<file path="src/rtl/uart_pkg.sv">
// rtl/uart_pkg.sv - shared UART state encodings, default rates and constant helpers
package uart_pkg;

    typedef enum logic [2:0] {
        ST_IDLE   = 3'd0,
        ST_START  = 3'd1,
        ST_DATA   = 3'd2,
        ST_PARITY = 3'd3,
        ST_STOP   = 3'd4
    } uart_state_t;

    localparam int DEF_FREQ       = 12000000;
    localparam int DEF_BAUD       = 9600;
    localparam int DEF_OVERSAMPLE = 16;

    // Ceiling log2, usable in constant expressions
    function automatic int clog2(input int value);
        int r;
        r = 0;
        while ((1 << r) < value) r = r + 1;
        return r;
    endfunction

    // Clocks per oversample tick, truncating
    function automatic int baud_div(input int freq, input int baud, input int oversample);
        return freq / (baud * oversample);
    endfunction

endpackage

</file>
<file path="src/rtl/uart_baud_tick.sv">
// rtl/uart_baud_tick.sv - free-running divider emitting a one-clk tick every FREQ/(BAUD*OVERSAMPLE) clocks
module uart_baud_tick
    import uart_pkg::*;
#(
    parameter int FREQ       = DEF_FREQ,
    parameter int BAUD       = DEF_BAUD,
    parameter int OVERSAMPLE = DEF_OVERSAMPLE
) (
    input  logic clk,
    input  logic nrst,
    input  logic clr,
    output logic tick
);

    localparam int DIV = baud_div(FREQ, BAUD, OVERSAMPLE);
    localparam int CW  = (clog2(DIV) < 1) ? 1 : clog2(DIV);

    logic [CW-1:0] cnt;

    // Count 0..DIV-1; clr restarts the period so the first tick lands a full period later
    always_ff @(posedge clk or negedge nrst) begin
        if (!nrst) begin
            cnt <= '0;
        end else if (clr || cnt == CW'(DIV - 1)) begin
            cnt <= '0;
        end else begin
            cnt <= cnt + 1'b1;
        end
    end

    assign tick = !clr && (cnt == CW'(DIV - 1));

endmodule

</file>
<file path="src/rtl/uart_frame_echo.sv">
// rtl/uart_frame_echo.sv - buffers FRAME_BYTES rx characters then echoes them on tx; UART_PARITY_EN adds even parity
module uart_frame_echo
    import uart_pkg::*;
#(
    parameter int FREQ        = DEF_FREQ,
    parameter int BAUD        = DEF_BAUD,
    parameter int OVERSAMPLE  = DEF_OVERSAMPLE,
    parameter int DATA_BITS   = 8,
    parameter int FRAME_BYTES = 4
) (
    input  logic                             clk,
    input  logic                             nrst,
    input  logic                             rx,
    output logic                             tx,
    output logic                             busy,
    output logic                             frame_err,
    output logic [$clog2(FRAME_BYTES+1)-1:0] rx_count
);

    localparam int CNT_W   = clog2(FRAME_BYTES + 1);
    localparam int PTR_W   = (FRAME_BYTES == 1) ? 1 : clog2(FRAME_BYTES);
    localparam int SMP_W   = clog2(OVERSAMPLE);
    localparam int BIT_W   = clog2(DATA_BITS);
    // TX period is the rx tick period times OVERSAMPLE, so both sides share the truncated divisor
    localparam int TX_FREQ = baud_div(FREQ, BAUD, OVERSAMPLE) * OVERSAMPLE * BAUD;

    localparam logic [PTR_W-1:0] LAST_PTR = PTR_W'(FRAME_BYTES - 1);
    localparam logic [BIT_W-1:0] LAST_BIT = BIT_W'(DATA_BITS - 1);
    localparam logic [SMP_W-1:0] MID_START = SMP_W'(OVERSAMPLE / 2 - 1);
    localparam logic [SMP_W-1:0] MID_BIT   = SMP_W'(OVERSAMPLE - 1);

`ifdef UART_PARITY_EN
    localparam uart_state_t AFTER_DATA = ST_PARITY;
`else
    localparam uart_state_t AFTER_DATA = ST_STOP;
`endif

    logic                 rx_meta, rx_sync, rx_hist, rx_fall;
    uart_state_t          rx_state, rx_next, tx_state, tx_next;
    logic                 rx_tick, tx_tick, rx_go, rx_mid, stop_ok;
    logic                 wr_en, err_d, tx_done, tx_d;
    logic [SMP_W-1:0]     smp_cnt;
    logic [BIT_W-1:0]     rx_bit, tx_bit;
    logic [DATA_BITS-1:0] rx_sh, tx_char;
    logic [DATA_BITS-1:0] buf_mem [FRAME_BYTES];
    logic [PTR_W-1:0]     wr_ptr, rd_ptr;

    uart_baud_tick #(.FREQ(FREQ), .BAUD(BAUD), .OVERSAMPLE(OVERSAMPLE)) u_rx_tick (
        .clk(clk), .nrst(nrst), .clr(rx_go), .tick(rx_tick)
    );

    uart_baud_tick #(.FREQ(TX_FREQ), .BAUD(BAUD), .OVERSAMPLE(1)) u_tx_tick (
        .clk(clk), .nrst(nrst), .clr(tx_state == ST_IDLE), .tick(tx_tick)
    );

    // Two-flop synchroniser plus history flop; idle-high reset avoids a false edge
    always_ff @(posedge clk or negedge nrst) begin
        if (!nrst) begin
            rx_meta <= 1'b1;
            rx_sync <= 1'b1;
            rx_hist <= 1'b1;
        end else begin
            rx_meta <= rx;
            rx_sync <= rx_meta;
            rx_hist <= rx_sync;
        end
    end

    assign rx_fall = rx_hist && !rx_sync;
    assign rx_go   = (rx_state == ST_IDLE) && rx_fall && !busy;
    assign rx_mid  = rx_tick && (smp_cnt == ((rx_state == ST_START) ? MID_START : MID_BIT));

    // RX state register
    always_ff @(posedge clk or negedge nrst) begin
        if (!nrst) rx_state <= ST_IDLE;
        else       rx_state <= rx_next;
    end

    // RX next state: mid-bit samples drive every transition after the start edge
    always_comb begin
        rx_next = rx_state;
        case (rx_state)
            ST_IDLE:   if (rx_go) rx_next = ST_START;
            ST_START:  if (rx_mid) rx_next = rx_sync ? ST_IDLE : ST_DATA;
            ST_DATA:   if (rx_mid && rx_bit == LAST_BIT) rx_next = AFTER_DATA;
`ifdef UART_PARITY_EN
            ST_PARITY: if (rx_mid) rx_next = ST_STOP;
`endif
            ST_STOP:   if (rx_mid) rx_next = ST_IDLE;
            default:   rx_next = ST_IDLE;
        endcase
    end

    // RX outputs: the stop sample either stores the character or flags it, never both
    always_comb begin
        wr_en = 1'b0;
        err_d = 1'b0;
        if (rx_state == ST_STOP && rx_mid) begin
            if (stop_ok) wr_en = 1'b1;
            else         err_d = 1'b1;
        end
    end

    // RX datapath: sample counter, bit counter and LSB-first shift register
    always_ff @(posedge clk or negedge nrst) begin
        if (!nrst) begin
            smp_cnt <= '0;
            rx_bit  <= '0;
            rx_sh   <= '0;
        end else begin
            if (rx_go || rx_mid)  smp_cnt <= '0;
            else if (rx_tick)     smp_cnt <= smp_cnt + 1'b1;
            if (rx_state == ST_START) begin
                rx_bit <= '0;
            end else if (rx_state == ST_DATA && rx_mid) begin
                rx_bit <= rx_bit + 1'b1;
                rx_sh  <= {rx_sync, rx_sh[DATA_BITS-1:1]};
            end
        end
    end

`ifdef UART_PARITY_EN
    logic par_bad;

    // Latch the even-parity verdict so a good stop bit cannot rescue a bad character
    always_ff @(posedge clk or negedge nrst) begin
        if (!nrst)                                par_bad <= 1'b0;
        else if (rx_state == ST_PARITY && rx_mid) par_bad <= (^rx_sh) ^ rx_sync;
    end

    assign stop_ok = rx_sync && !par_bad;
`else
    assign stop_ok = rx_sync;
`endif

    // Character buffer; contents are don't-care after reset
    always_ff @(posedge clk) begin
        if (wr_en) buf_mem[wr_ptr] <= rx_sh;
    end

    // Frame bookkeeping: busy follows a full buffer by one clk and clears with the last stop bit
    always_ff @(posedge clk or negedge nrst) begin
        if (!nrst) begin
            wr_ptr    <= '0;
            rx_count  <= '0;
            busy      <= 1'b0;
            frame_err <= 1'b0;
        end else begin
            frame_err <= err_d;
            if (tx_done) begin
                wr_ptr   <= '0;
                rx_count <= '0;
                busy     <= 1'b0;
            end else begin
                if (wr_en) begin
                    wr_ptr   <= wr_ptr + 1'b1;
                    rx_count <= rx_count + 1'b1;
                end
                if (rx_count == CNT_W'(FRAME_BYTES)) busy <= 1'b1;
            end
        end
    end

    // TX state register
    always_ff @(posedge clk or negedge nrst) begin
        if (!nrst) tx_state <= ST_IDLE;
        else       tx_state <= tx_next;
    end

    // TX next state: characters loop back to START until the last one is sent
    always_comb begin
        tx_next = tx_state;
        case (tx_state)
            ST_IDLE:   if (busy) tx_next = ST_START;
            ST_START:  if (tx_tick) tx_next = ST_DATA;
            ST_DATA:   if (tx_tick && tx_bit == LAST_BIT) tx_next = AFTER_DATA;
`ifdef UART_PARITY_EN
            ST_PARITY: if (tx_tick) tx_next = ST_STOP;
`endif
            ST_STOP:   if (tx_tick) tx_next = (rd_ptr == LAST_PTR) ? ST_IDLE : ST_START;
            default:   tx_next = ST_IDLE;
        endcase
    end

    // TX outputs: next line level and end-of-frame strobe
    always_comb begin
        tx_char = buf_mem[rd_ptr];
        tx_done = (tx_state == ST_STOP) && tx_tick && (rd_ptr == LAST_PTR);
        case (tx_state)
            ST_START:  tx_d = 1'b0;
            ST_DATA:   tx_d = tx_char[tx_bit];
`ifdef UART_PARITY_EN
            ST_PARITY: tx_d = ^tx_char;
`endif
            default:   tx_d = 1'b1;
        endcase
    end

    // TX datapath: registered line output, bit index and read pointer
    always_ff @(posedge clk or negedge nrst) begin
        if (!nrst) begin
            tx     <= 1'b1;
            tx_bit <= '0;
            rd_ptr <= '0;
        end else begin
            tx <= tx_d;
            if (tx_state == ST_START)                tx_bit <= '0;
            else if (tx_state == ST_DATA && tx_tick) tx_bit <= tx_bit + 1'b1;
            if (tx_done)                             rd_ptr <= '0;
            else if (tx_state == ST_STOP && tx_tick) rd_ptr <= rd_ptr + 1'b1;
        end
    end

endmodule

</file>
<file path="config.mk">
export PLATFORM = ihp-sg13g2
export DESIGN_NAME = uart_frame_echo
export DESIGN_NICKNAME = d
export VERILOG_FILES = /design/src/rtl/uart_pkg.sv /design/src/rtl/uart_baud_tick.sv /design/src/rtl/uart_frame_echo.sv
export SDC_FILE = /design/constraint.sdc
export NUM_CORES = 1
export LEC_CHECK = 0
export BUFFER_PORTS_ARGS = -buffer_cell sg13g2_buf_2
export CELL_PAD_IN_SITES_DETAIL_PLACEMENT = 2
export CELL_PAD_IN_SITES_GLOBAL_PLACEMENT = 2
export CORE_MARGIN = 20
export CORE_UTILIZATION = 40
export DETAILED_ROUTE_END_ITERATION = 8
export PLACE_DENSITY_LB_ADDON = 0.1
export SLEW_MARGIN = 40
export SYNTH_ARGS = -nofsm -noshare
export SYNTH_HDL_FRONTEND = slang
export SYNTH_SLANG_ARGS = --single-unit
</file>
<file path="constraint.sdc">
create_clock -name clk -period 1.6 [get_ports clk]
set_clock_uncertainty 0.2 [all_clocks]
set_input_delay 0.24 -clock clk [delete_from_list [all_inputs] [get_ports clk]]
set_output_delay 0.24 -clock clk [all_outputs]
set_load 0.01 [all_outputs]
</file>
<file path="ihp-sg13g2_excerpts/config.mk">
# Some lines of ihp-sg13g2/config.mk
# The design's config.mk overrides what is set with ?=.
export DONT_USE_CELLS += \
sg13g2_lgcp_1 \
sg13g2_sighold \
sg13g2_slgcp_1 \
sg13g2_dfrbp_2
export CORE_MARGIN ?= 17.5
export PLACE_DENSITY ?= 0.65
export MIN_ROUTING_LAYER    ?= Metal2
export MAX_ROUTING_LAYER    ?= Metal5
</file>
<file path="ihp-sg13g2_excerpts/tech.lef">
# Some lines of ihp-sg13g2/lef/sg13g2_tech.lef
LAYER Metal1
  TYPE ROUTING ;
  DIRECTION HORIZONTAL ;
  PITCH 0.42 ;
  WIDTH 0.16 ;
END Metal1
LAYER Metal2
  TYPE ROUTING ;
  DIRECTION VERTICAL ;
  PITCH 0.48 ;
  WIDTH 0.20 ;
END Metal2
LAYER Metal3
  TYPE ROUTING ;
  DIRECTION HORIZONTAL ;
  PITCH 0.42 ;
  WIDTH 0.20 ;
END Metal3
LAYER Metal4
  TYPE ROUTING ;
  DIRECTION VERTICAL ;
  PITCH 0.48 ;
  WIDTH 0.20 ;
END Metal4
LAYER Metal5
  TYPE ROUTING ;
  DIRECTION HORIZONTAL ;
  PITCH 0.42 ;
  WIDTH 0.20 ;
END Metal5
# Some lines of ihp-sg13g2/lef/sg13g2_stdcell.lef
SITE CoreSite
  CLASS CORE ;
  SIZE 0.48 BY 3.78 ;
END CoreSite
</file>
<file path="ihp-sg13g2_excerpts/setRC.tcl">
# Some lines of ihp-sg13g2/setRC.tcl
# Resistance in kohm and capacitance in pF, per um of wire. Final timing uses extracted values instead.
set_layer_rc -layer Metal2 -resistance 2.53519E-03 -capacitance 1.69121E-04
set_layer_rc -layer Metal3 -resistance 1.54329E-03 -capacitance 1.82832E-04
set_layer_rc -layer Metal4 -resistance 6.31424E-04 -capacitance 1.66454E-04
set_layer_rc -layer Metal5 -resistance 6.84051E-04 -capacitance 8.57431E-05
set_wire_rc -signal -resistance 2.07259E-03 -capacitance 1.73072E-04
set_wire_rc -clock -resistance 2.48603E-03 -capacitance 1.44812E-04
</file>
<file path="ihp-sg13g2_excerpts/cells.lib">
/* Parts of the Liberty data used for synthesis and timing (excerpt, values as in the source).
   Cells: for some kinds of gate, the type with the most total area after synthesis of run 1. Some
   cells of the worst setup path after layout of run 1 are included. Delay tables are given for some
   arcs of that path, cut to the rows and columns near its slews and loads. Of an arc's conditions,
   only those that set its delay on the path are kept. Further tables are examples, with their first
   few index points only. Other cells, attributes and tables are omitted. */
/* ihp-sg13g2/lib/sg13g2_stdcell_typ_1p20V_25C.lib */
library (sg13g2_stdcell_typ_1p20V_25C) {
  delay_model : table_lookup;
  capacitive_load_unit (1,pf);
  leakage_power_unit : "1pW";
  time_unit : "1ns";
  voltage_unit : "1V";
  input_threshold_pct_fall : 50;
  input_threshold_pct_rise : 50;
  nom_temperature : 25;
  nom_voltage : 1.2;
  output_threshold_pct_fall : 50;
  output_threshold_pct_rise : 50;
  slew_lower_threshold_pct_fall : 20;
  slew_lower_threshold_pct_rise : 20;
  slew_upper_threshold_pct_fall : 80;
  slew_upper_threshold_pct_rise : 80;
  operating_conditions (sg13g2_stdcell_typ_1p20V_25C) {
    process : 1;
    temperature : 25;
    voltage : 1.2;
  }
  lu_table_template (TIMING_DELAY_7x7ds1) {
    variable_1 : input_net_transition;
    variable_2 : total_output_net_capacitance;
  }
  power_lut_template (passive_POWER_7x1ds1) {
    variable_1 : input_transition_time;
  }
  cell (sg13g2_buf_8) {
    area : 23.5872;
    pin (X) {
      direction : "output";
      function : "A";
      max_capacitance : 2.4;
      timing () {
        related_pin : "A";
        timing_sense : positive_unate;
        timing_type : combinational;
        cell_rise (TIMING_DELAY_7x7ds1) {
          index_1 ("0.0966, 0.174");
          index_2 ("0.001, 0.1872");
          values ( \
            "0.0936785, 0.167695", \
            "0.118276, 0.194256" \
          );
        }
      }
    }
    pin (A) {
      direction : "input";
      capacitance : 0.00856578;
    }
  }
  cell (sg13g2_dfrbpq_1) {
    area : 48.9888;
    cell_leakage_power : 510.516;
    pin (Q) {
      direction : "output";
      function : "IQ";
      max_capacitance : 0.3;
      timing () {
        related_pin : "CLK";
        timing_sense : non_unate;
        timing_type : rising_edge;
        cell_fall (TIMING_DELAY_7x7ds1) {
          index_1 ("0.0186, 0.0966");
          index_2 ("0.001, 0.0234");
          values ( \
            "0.154285, 0.209118", \
            "0.191894, 0.246853" \
          );
        }
      }
    }
    pin (CLK) {
      direction : "input";
      capacitance : 0.00276968;
      internal_power () {
        rise_power (passive_POWER_7x1ds1) {
          index_1 ("0.0186, 0.0966");
          values ( \
            "0.0110468, 0.0106605" \
          );
        }
      }
    }
    pin (D) {
      direction : "input";
      capacitance : 0.00141962;
    }
    pin (RESET_B) {
      direction : "input";
      capacitance : 0.00508666;
    }
    ff (IQ,IQN) {
      clear : "RESET_B'";
      clocked_on : "CLK";
      next_state : "D";
    }
  }
  cell (sg13g2_mux2_1) {
    area : 18.144;
    cell_leakage_power : 246.339;
    pin (X) {
      direction : "output";
      function : "(!S*A0)+(S*A1)";
      max_capacitance : 0.3;
      timing () {
        related_pin : "S";
        timing_sense : negative_unate;
        timing_type : combinational;
        when : "(A0 * !A1)";
        cell_fall (TIMING_DELAY_7x7ds1) {
          index_1 ("0.0186, 0.0966");
          index_2 ("0.001, 0.0234");
          values ( \
            "0.138607, 0.204684", \
            "0.171992, 0.237997" \
          );
        }
      }
    }
    pin (A0) {
      direction : "input";
      capacitance : 0.00278055;
    }
    pin (A1) {
      direction : "input";
      capacitance : 0.00288461;
    }
    pin (S) {
      direction : "input";
      capacitance : 0.00505031;
    }
  }
  cell (sg13g2_nand2_1) {
    area : 7.2576;
    cell_leakage_power : 81.2456;
    pin (Y) {
      direction : "output";
      function : "!(A*B)";
      max_capacitance : 0.3;
    }
    pin (A) {
      direction : "input";
      capacitance : 0.00288593;
    }
    pin (B) {
      direction : "input";
      capacitance : 0.00297812;
    }
  }
  cell (sg13g2_nand2b_2) {
    area : 14.5152;
    pin (Y) {
      direction : "output";
      function : "!(!A_N*B)";
      max_capacitance : 0.6;
      timing () {
        related_pin : "A_N";
        timing_sense : positive_unate;
        timing_type : combinational;
        cell_fall (TIMING_DELAY_7x7ds1) {
          index_1 ("0.0186, 0.0966");
          index_2 ("0.001, 0.0468");
          values ( \
            "0.0842136, 0.188233", \
            "0.122387, 0.226631" \
          );
        }
      }
    }
    pin (A_N) {
      direction : "input";
      capacitance : 0.00219968;
    }
    pin (B) {
      direction : "input";
      capacitance : 0.00561566;
    }
  }
  cell (sg13g2_nor2_1) {
    area : 7.2576;
    cell_leakage_power : 82.9235;
    pin (Y) {
      direction : "output";
      function : "!(A+B)";
      max_capacitance : 0.3;
    }
    pin (A) {
      direction : "input";
      capacitance : 0.00304068;
    }
    pin (B) {
      direction : "input";
      capacitance : 0.00291906;
    }
  }
  cell (sg13g2_nor4_2) {
    area : 21.7728;
    pin (Y) {
      direction : "output";
      function : "!(A+B+C+D)";
      max_capacitance : 0.6;
      timing () {
        related_pin : "C";
        timing_sense : negative_unate;
        timing_type : combinational;
        cell_rise (TIMING_DELAY_7x7ds1) {
          index_1 ("0.0186, 0.0966, 0.174");
          index_2 ("0.001, 0.0468");
          values ( \
            "0.0914896, 0.366506", \
            "0.115165, 0.392629", \
            "0.13108, 0.416917" \
          );
        }
      }
    }
    pin (A) {
      direction : "input";
      capacitance : 0.00575888;
    }
    pin (B) {
      direction : "input";
      capacitance : 0.00571716;
    }
    pin (C) {
      direction : "input";
      capacitance : 0.00567206;
    }
    pin (D) {
      direction : "input";
      capacitance : 0.00553397;
    }
  }
  cell (sg13g2_or3_1) {
    area : 12.7008;
    pin (X) {
      direction : "output";
      function : "(A+B+C)";
      max_capacitance : 0.3;
      timing () {
        related_pin : "C";
        timing_sense : positive_unate;
        timing_type : combinational;
        cell_fall (TIMING_DELAY_7x7ds1) {
          index_1 ("0.0186, 0.0966");
          index_2 ("0.001, 0.0234");
          values ( \
            "0.11264, 0.18736", \
            "0.141305, 0.216676" \
          );
        }
      }
    }
    pin (A) {
      direction : "input";
      capacitance : 0.00259423;
    }
    pin (B) {
      direction : "input";
      capacitance : 0.00252763;
    }
    pin (C) {
      direction : "input";
      capacitance : 0.00240308;
    }
  }
  cell (sg13g2_xor2_1) {
    area : 14.5152;
    cell_leakage_power : 184.817;
    pin (X) {
      direction : "output";
      function : "(A^B)";
      max_capacitance : 0.3;
    }
    pin (A) {
      direction : "input";
      capacitance : 0.00574527;
    }
    pin (B) {
      direction : "input";
      capacitance : 0.00513561;
    }
  }
}
</file>
Use of the excerpt's cells after synthesis of run 1
{"cell": "dfrbpq_1", "n": 87, "total_area_um2": 4262.0}
{"cell": "mux2_1", "n": 44, "total_area_um2": 798.3}
{"cell": "nor2_1", "n": 32, "total_area_um2": 232.2}
{"cell": "xor2_1", "n": 13, "total_area_um2": 188.7}
{"cell": "nand2_1", "n": 21, "total_area_um2": 152.4}
{"cell": "or3_1", "n": 6, "total_area_um2": 76.2}
{"cell": "buf_8", "n": 1, "total_area_um2": 23.6}
{"cell": "nor4_2", "n": 1, "total_area_um2": 21.8}
{"cell": "nand2b_2", "n": 1, "total_area_um2": 14.5}
{"cell": "types not in the excerpt (26)", "n": 175, "total_area_um2": 1935.9}
{"cell": "total", "n": 381, "total_area_um2": 7705.7}

Cell delays on the worst setup path of the routed design of run 1
Loads are pin plus wire capacitance. Wire resistance can move a delay away from a plain table lookup.
{"block": "layout_path_start", "path_type": "register to register", "launch_clk_at_ns": 0.3433}
{"cell": "dfrbpq_1", "pins": "CLK -> Q", "edge_in_out": "rise -> fall", "wire_delay_in_ns": 0.0000, "in_slew_ns": 0.0376, "fanout": 5, "load_pF": 0.0201, "cell_delay_ns": 0.2101, "t_out_ns": 0.5534}
{"cell": "nand2b_2", "pins": "A_N -> Y", "edge_in_out": "fall -> fall", "wire_delay_in_ns": 0.0001, "in_slew_ns": 0.0692, "fanout": 4, "load_pF": 0.0167, "cell_delay_ns": 0.1447, "t_out_ns": 0.6981}
{"cell": "or3_1", "pins": "C -> X", "edge_in_out": "fall -> fall", "wire_delay_in_ns": 0.0001, "in_slew_ns": 0.0760, "fanout": 3, "load_pF": 0.0163, "cell_delay_ns": 0.1850, "t_out_ns": 0.8832}
{"cell": "a21o_2", "pins": "A2 -> X", "edge_in_out": "fall -> fall", "wire_delay_in_ns": 0.0002, "in_slew_ns": 0.0750, "fanout": 5, "load_pF": 0.0352, "cell_delay_ns": 0.2062, "t_out_ns": 1.0896}
{"cell": "nor4_2", "pins": "C -> Y", "edge_in_out": "fall -> rise", "wire_delay_in_ns": 0.0005, "in_slew_ns": 0.0800, "fanout": 1, "load_pF": 0.0094, "cell_delay_ns": 0.1611, "t_out_ns": 1.2511}
{"cell": "buf_8", "pins": "A -> X", "edge_in_out": "rise -> rise", "wire_delay_in_ns": 0.0001, "in_slew_ns": 0.1448, "fanout": 8, "load_pF": 0.0735, "cell_delay_ns": 0.1373, "t_out_ns": 1.3885}
{"cell": "mux2_1", "pins": "S -> X", "edge_in_out": "rise -> fall", "wire_delay_in_ns": 0.0014, "in_slew_ns": 0.0524, "fanout": 1, "load_pF": 0.0036, "cell_delay_ns": 0.1607, "t_out_ns": 1.5507}
{"block": "layout_path_end", "arrival_ns": 1.5507, "required_time_ns": 1.6252, "slack_ns": 0.0746}

==> results of run 1 <==
## cells in the mapped netlist (2+ instances only)
cell type,number,area (um^2)
a22oi_1,2,21.70
inv_1,10,54.43
mux2_1,44,798.3
and3_1,5,63.50
nor4_1,8,87.09
or4_1,2,29.03
dfrbpq_1,87,4262
nor2b_1,5,45.36
a21oi_1,16,145.2
or3_1,6,76.20
and2_1,5,45.36
nand3_1,15,136.1
and4_1,4,58.06
nand4_1,8,87.09
buf_1,16,116.1
buf_4,2,29.03
nand3b_1,4,50.80
nor2_1,32,232.2
a21o_1,4,50.80
a221oi_1,2,29.03
o21ai_1,14,127.0
xor2_1,13,188.7
xnor2_1,8,116.1
nand2_1,21,152.4
mux4_1,8,304.8
buf_2,8,72.58
or2_1,6,54.43
nand2b_1,11,99.79
nor3_1,9,81.65
## what timing repair did
item	in CTS	in global routing
pin swaps	0	2
gates resized for setup	3	16
setup endpoints to repair	9	40
hold endpoints to repair	5	0
setup buffers	0	0
hold buffers	2	0
## path summary, 6_finish.rpt
path / cells after the start / from / slack (ps) / to
max: 6 / rx_state[2] / 70 / buf_mem[3][4]
min: 0 / rx_meta / 0.8 / rx_sync
max reg2reg: 6 / rx_state[2] / 70 / buf_mem[3][4]
min reg2reg: 0 / rx_meta / 0.8 / rx_sync
max in group asynchronous: 4 / nrst / 500 / rx_sh[0]
min in group asynchronous: 2 / nrst / 290 / rx_bit[1]
## per-layer routing
layer,up-vias,share of wire,global-route usage
Metal1,1563,-,-
Metal2,1333,0.58,0.1533
Metal3,7,0.42,0.08990
Metal4,0,0.0033,0
Metal5,-,0,0
## stage by stage
| step | cell area, um^2 | utilization | instances |
|---|---|---|---|
| after detailed placement | 8185 | 0.4351 | 444 |
| after global placement | 8185 | 0.4351 | 444 |
| after floorplan | 7931 | - | 412 |
| after global routing | 8793 | 0.4674 | 472 |
| after CTS | 8680 | 0.4614 | 472 |
| final | 8793 | 0.4674 | 472 |
## report_power, final
| part | internal, uW | switching, uW |
|---|---|---|
| clock | 772 | 569 |
| sequential | 3060 | 42.7 |
| combinational | 99.9 | 141 |
| total | 3930 | 753 |
## cells by family (layout without fill, tap and decap cells)
logic type / count (synthesis) / count (layout) / share of synthesized area
simple gates: 145 / 145 / 0.1764
xor+xnor: 21 / 21 / 0.03956
flops: 87 / 87 / 0.5531
other cells: 1 / 32 / 0.0009419
compound gates: 38 / 38 / 0.04850
buf+inv: 37 / 97 / 0.03838
mux: 52 / 52 / 0.1432
## sequential cells by signal (all words and copies together) (netlist names)
register / cells
buf_mem: 32
busy: 1
frame_err: 1
rd_ptr: 2
rx_bit: 3
rx_count: 3
rx_hist: 1
rx_meta: 1
rx_sh: 8
rx_state: 3
rx_sync: 1
smp_cnt: 4
tx: 1
tx_bit: 3
tx_state: 3
u_rx_tick.cnt: 7
u_tx_tick.cnt: 11
wr_ptr: 2
## area by class of cell
cell class / instances / area [um^2] / share of cell area
clock inverters: 9 / 48.99 / 0.005572
multi-input cells: 256 / 3208 / 0.3648
tie cells: 32 / 232.2 / 0.02641
inverters: 10 / 54.43 / 0.006191
clock buffers: 17 / 391.9 / 0.04457
flip-flops and latches: 87 / 4262 / 0.4847
repair buffers: 61 / 595.1 / 0.06768
==> results by group, run 1 <==
Place
  – Pre-CTS setup slack: 5.581 ps
  – Gpl congestion: 0.4631
  – HPWL Detailed: about 9.5 mm
  – I/O Buffers: 8

STA
  – Number of max-fanout violations in the final report: 1
  – Final period util: 0.9534
  – Crit path time final: 1525 ps
  – Setup slack after layout: 74.55 ps
  – Slew Limit Fails: 0
  – RSZ-0062 raised after global routing: yes
  – Final hold vios: 0
  – Fmax: between 0.6 and 0.7 GHz
  – Final setup viols: 0
  – Worst slew pin tran: 274.0 ps
  – Setup_tns: 0 ps
  – Worst slew margin relative to its limit: 0.8907
  – Hold Slack: 0.7990 ps

Route
  – Post-route ant nets: 0
  – Metal3 WL: ~5.4 mm
  – WL/cell: 27.19 um
  – Final wirelength: 12.83 mm
  – Wl on Metal2: 7.406 mm
  – Routed vias/inst: 6.150
  – Drt initial violations: 105
  – Post-route DRC: 0
  – Iteration count of the initial detailed-routing pass: 4
  – Metal4 Wirelength: 42 um
  – DR vias: 2903

Worst setup path
  – CP max stage delay: 210 ps
  – Max Fanout on Critical Path: 8
  – WS Path Type: reg -> reg
  – WP data required: 1630 ps
  – CP endpoint kind: flip-flop
  – CP bufs+invs: 1
  – Critical path's slowest cell: dfrbpq_1
  – Critical Path, Cell by Cell: nand2b_2 -> or3_1 -> a21o_2 -> nor4_2 -> buf_8 -> mux2_1
  – CP startpoint kind: flip-flop
  – Crit path max-delay family: simple AND/OR/NAND/NOR gates
  – Critical Path AT: 1550 ps

Logic synthesis
  – #FFs+latches synth: 87
  – Cell Area, Synth: 7706 um^2
  – Post-synthesis sequential area ratio: 0.5531
  – Synth cell types: 35
  – Yosys warning count: 1
  – Syn_area_per_cell: between 20 and 25 um^2
  – Post-synth top flop: dfrbpq_1
  – Synthesized instance count: around 380

Clock network
  – Clock Path Buffers: 2
  – Clk root buf: buf_4
  – H-tree depth: 4
  – CTS sink count: 87
  – CTS tree: built
  – TritonCTS Buffers: 17
  – Skew-Pair Late Insertion Delay: 340 ps
  – Clk slew on worst S/H paths: 40 ps

Final layout
  – Area grow syn2layout: 14.10%
  – Most frequent cells in the layout: 87 x dfrbpq_1, 44 x mux2_1, 39 x buf_1, 32 x nor2_1, 32 x tiehi
  – Nets: 468
  – Share of cells above drive strength 1: 0.1038
  – Commonest non-fill, non-tap cell in the layout: dfrbpq_1
  – ANT cells: 0
  – Fillers: 1164

GRT
  – GRT Util Overall: 0.05898
  – First-pass GRT wire length: about 21 mm
  – Remaining global-route overflow: 0
  – Largest net degree at the start of global routing: 17
  – Vias in the first global route: 3298
  – Antenna violations before repair: 0

Pwr
  – Maximum vdd drop: 0.004905 V
  – Pwr Total: 4685 uW
  – Static leakage: approximately 0.66 uW
  – Pwr dens: 532.8 nW/um^2

Die
  – Rows: 36
  – DIE WIDTH: 178.8 um
  – Tap cells: 0
  – I/O pin cnt: 9
  – Starting Density: 0.4096
  – Die Ht: 178.8 um
  – CORE AREA: between 15000 and 20000 um^2
  – Die Area: 31970 um^2

Job
  – Max Cap Viol: 0

Outcome
  – Status: complete, but fails checks
  – Failing checks: max-fanout violations

Hold path
  – Min-delay worst type: reg -> reg
No activity file was read; power rests on OpenSTA's default activity.
==> run 2, diff against run 1 <==
- REMOVE_ABC_BUFFERS: not set -> 1
==> results by group, run 2 (synthesis results as in run 1) <==
GRT
  – Remaining global-route overflow: 0 (unchanged)
  – GRT Util Overall: 0.05951 (+0.0005319)
  – First-pass GRT wire length: 21.27 mm (+0.13%)
  – Antenna violations before repair: 0 (unchanged)
  – Largest net degree at the start of global routing: 17 (unchanged)
  – Vias in the first global route: 3253 (-1.4%)

Pwr
  – Pwr dens: 532.5 nW/um^2 (about the same)
  – Switching power: 748.3 uW (-0.56%)
  – Maximum vdd drop: 0.008237 V (+68%)
  – Pwr Total: 4680 uW (-0.12%)
  – Switch share: 0.1599 (-0.0007077)
  – Combinational power share: 0.051 (about the same)
  – Internal power: 3931 uW (about the same)
  – Clk pwr share: 0.287 (about the same)
  – Sequential Power Share: 0.662 (about the same)
  – Static leakage: 0.6633 uW (+0.54%)

Clock network
  – Clock Path Buffers: 2 (unchanged)
  – Clk slew on worst S/H paths: 40 ps (about the same)
  – Clk root buf: buf_4
  – CTS sink count: 87 (unchanged)
  – CTS tree: built
  – Skew-Pair Late Insertion Delay: 340 ps (about the same)
  – TritonCTS Buffers: 17 (unchanged)
  – H-tree depth: 4 (unchanged)

STA
  – Worst slew margin relative to its limit: 0.8848 (-0.005958)
  – Crit path time final: 1600 ps (+74.24 ps)
  – Number of max-fanout violations in the final report: 1 (unchanged)
  – RSZ-0062 raised after global routing: yes
  – Fmax: 0.6251 GHz (-4.6%)
  – Slew Limit Fails: 0 (unchanged)
  – Setup_tns: 0 ps (unchanged)
  – Final period util: 0.9998 (+0.04640)
  – Final hold vios: 0 (unchanged)
  – Worst slew pin tran: 288.9 ps (+14.94 ps)
  – Final setup viols: 0 (unchanged)

Worst setup path
  – Setup slack, reg-to-reg: 0.3 ps (-70 ps)
  – CP startpoint kind: flip-flop
  – CP endpoint kind: flip-flop
  – R2r worst-path depth: 6 (unchanged)
  – WP data required: 1620 ps (about the same)
  – Max Fanout on Critical Path: 8 (unchanged)
  – WS Path Type: reg -> reg
  – Critical Path AT: 1620 ps (+70 ps)

Hold path
  – Min-delay worst type: reg -> reg
  – Hold Crit Depth: 0 (unchanged)

Final layout
  – Commonest non-fill, non-tap cell in the layout: dfrbpq_1
  – ANT cells: 0 (unchanged)
  – Post-layout util: 0.4671 (about the same)
  – Nets: 473 (+1.1%)
  – Fin area: 8787 um^2 (about the same)
  – Sequential Area: 4262 um^2 (unchanged)
  – Area of the multi-input gates: 3186 um^2 (-0.68%)
  – Largest registers: buf_mem x32, u_tx_tick.cnt x11, rx_sh x8
  – Fin cells: 477 (+1.1%)
  – Share of cells above drive strength 1: 0.09644 (-0.007378)
  – Area grow syn2layout: 14.03% (about the same)
  – Most frequent cells in the layout: 87 x dfrbpq_1, 44 x mux2_1, 43 x buf_1, 32 x nor2_1, 32 x tiehi
  – Largest Register: buf_mem
  – Max FFs per register: 32 (unchanged)
  – Fillers: 1139 (-2.1%)

Route
  – Final wirelength: 13.16 mm (+2.5%)
  – Metal4 Wirelength: 49 um (+17%)
  – Post-route ant nets: 0 (unchanged)
  – Iteration count of the initial detailed-routing pass: 4 (unchanged)
  – DR vias: 2883 (-0.69%)
  – Post-route DRC: 0 (unchanged)
  – Drt initial violations: 117 (+11%)
  – WL/cell: 27.59 um (+1.5%)
  – Wl on Metal2: 7.782 mm (+5.1%)
  – Metal3 WL: 5.328 mm (-1.1%)
  – Routed vias/inst: 6.044 (-1.7%)

Die
  – CORE AREA: 18810 um^2 (unchanged)
  – Die Ht: 178.8 um (unchanged)
  – Starting Density: 0.4096 (unchanged)
  – Die Area: 31970 um^2 (unchanged)
  – DIE WIDTH: 178.8 um (unchanged)
  – Tap cells: 0 (unchanged)
  – I/O pin cnt: 9 (unchanged)
  – Rows: 36 (unchanged)

Job
  – Max Cap Viol: 0 (unchanged)

Place
  – Gpl congestion: 0.4613 (-0.39%)
  – Inst Count DP: 447 (+0.68%)
  – I/O Buffers: 8 (unchanged)
  – Placed inst area: 8185 um^2 (unchanged)
  – HPWL Detailed: 9.621 mm (+1.7%)

Outcome
  – Status: complete, but fails checks
  – Failing checks: max-fanout violations
==> run 2: what timing repair did <==
action / in CTS / in global routing
setup buffers: 1 / 0
resized for setup: 4 / 12
hold buffers: 3 / 0
pin swaps: 0 / 1
setup endpoints to repair: 29 / 49
endpoints found under the hold margin: 6 / 0
==> run 2: metrics by stage <==
step	hold WS, ps	setup slack, ps
after floorplan	-16.42	-304.0
after CTS	74.56	0.7712
after global routing	90.78	-57.39
after detailed placement	-11.74	-18.97
after global placement	-9.282	30.94
final	68.80	0.3140
==> run 2: worst max-delay path, stage by stage, from the launching register on <==
cell      delay, ps
dfrbpq_1        210
and3_1          160
and4_1          230
nand2_2         140
nor4_2          230
buf_8           150
mux2_1          160
==> run 2: power by group through the flow <==
stage               clock [uW]  combinational, uW  sequential [uW]
global route              1460                266             3100
floorplan                    0                129             3140
global placement             0                222             3130
finish                    1340                237             3100
detailed placement           0                229             3130
CTS                       1380                236             3100
==> run 2: layout make-up <==
class / count / share of cell area
Sequential cell: 87 / 0.4850
Timing Repair Buffer: 66 / 0.06958
Clock buffer: 17 / 0.04460
Clock inverter: 9 / 0.005575
Tie cell: 32 / 0.02643
Inverter: 10 / 0.006195
Multi-Input combinational cell: 256 / 0.3626
==> run 2: final timing paths <==
path / from / to
worst max-delay path: smp_cnt[2] / buf_mem[3][6]
worst max register to register: smp_cnt[2] / buf_mem[3][6]
max in group asynchronous: nrst / tx_state[1]
min in group asynchronous: nrst / u_rx_tick.cnt[5]
worst min register to register: rx_sync / rx_hist
worst min-delay path: rx_sync / rx_hist
==> run 2: layer usage <==
| layer | up-vias | track usage | part of all wire |
|---|---|---|---|
| Metal4 | 0 | 0 | 0.0037 |
| Metal3 | 12 | 0.08857 | 0.40 |
| Metal5 | - | 0 | 0 |
| Metal2 | 1303 | 0.1575 | 0.59 |
| Metal1 | 1568 | - | - |
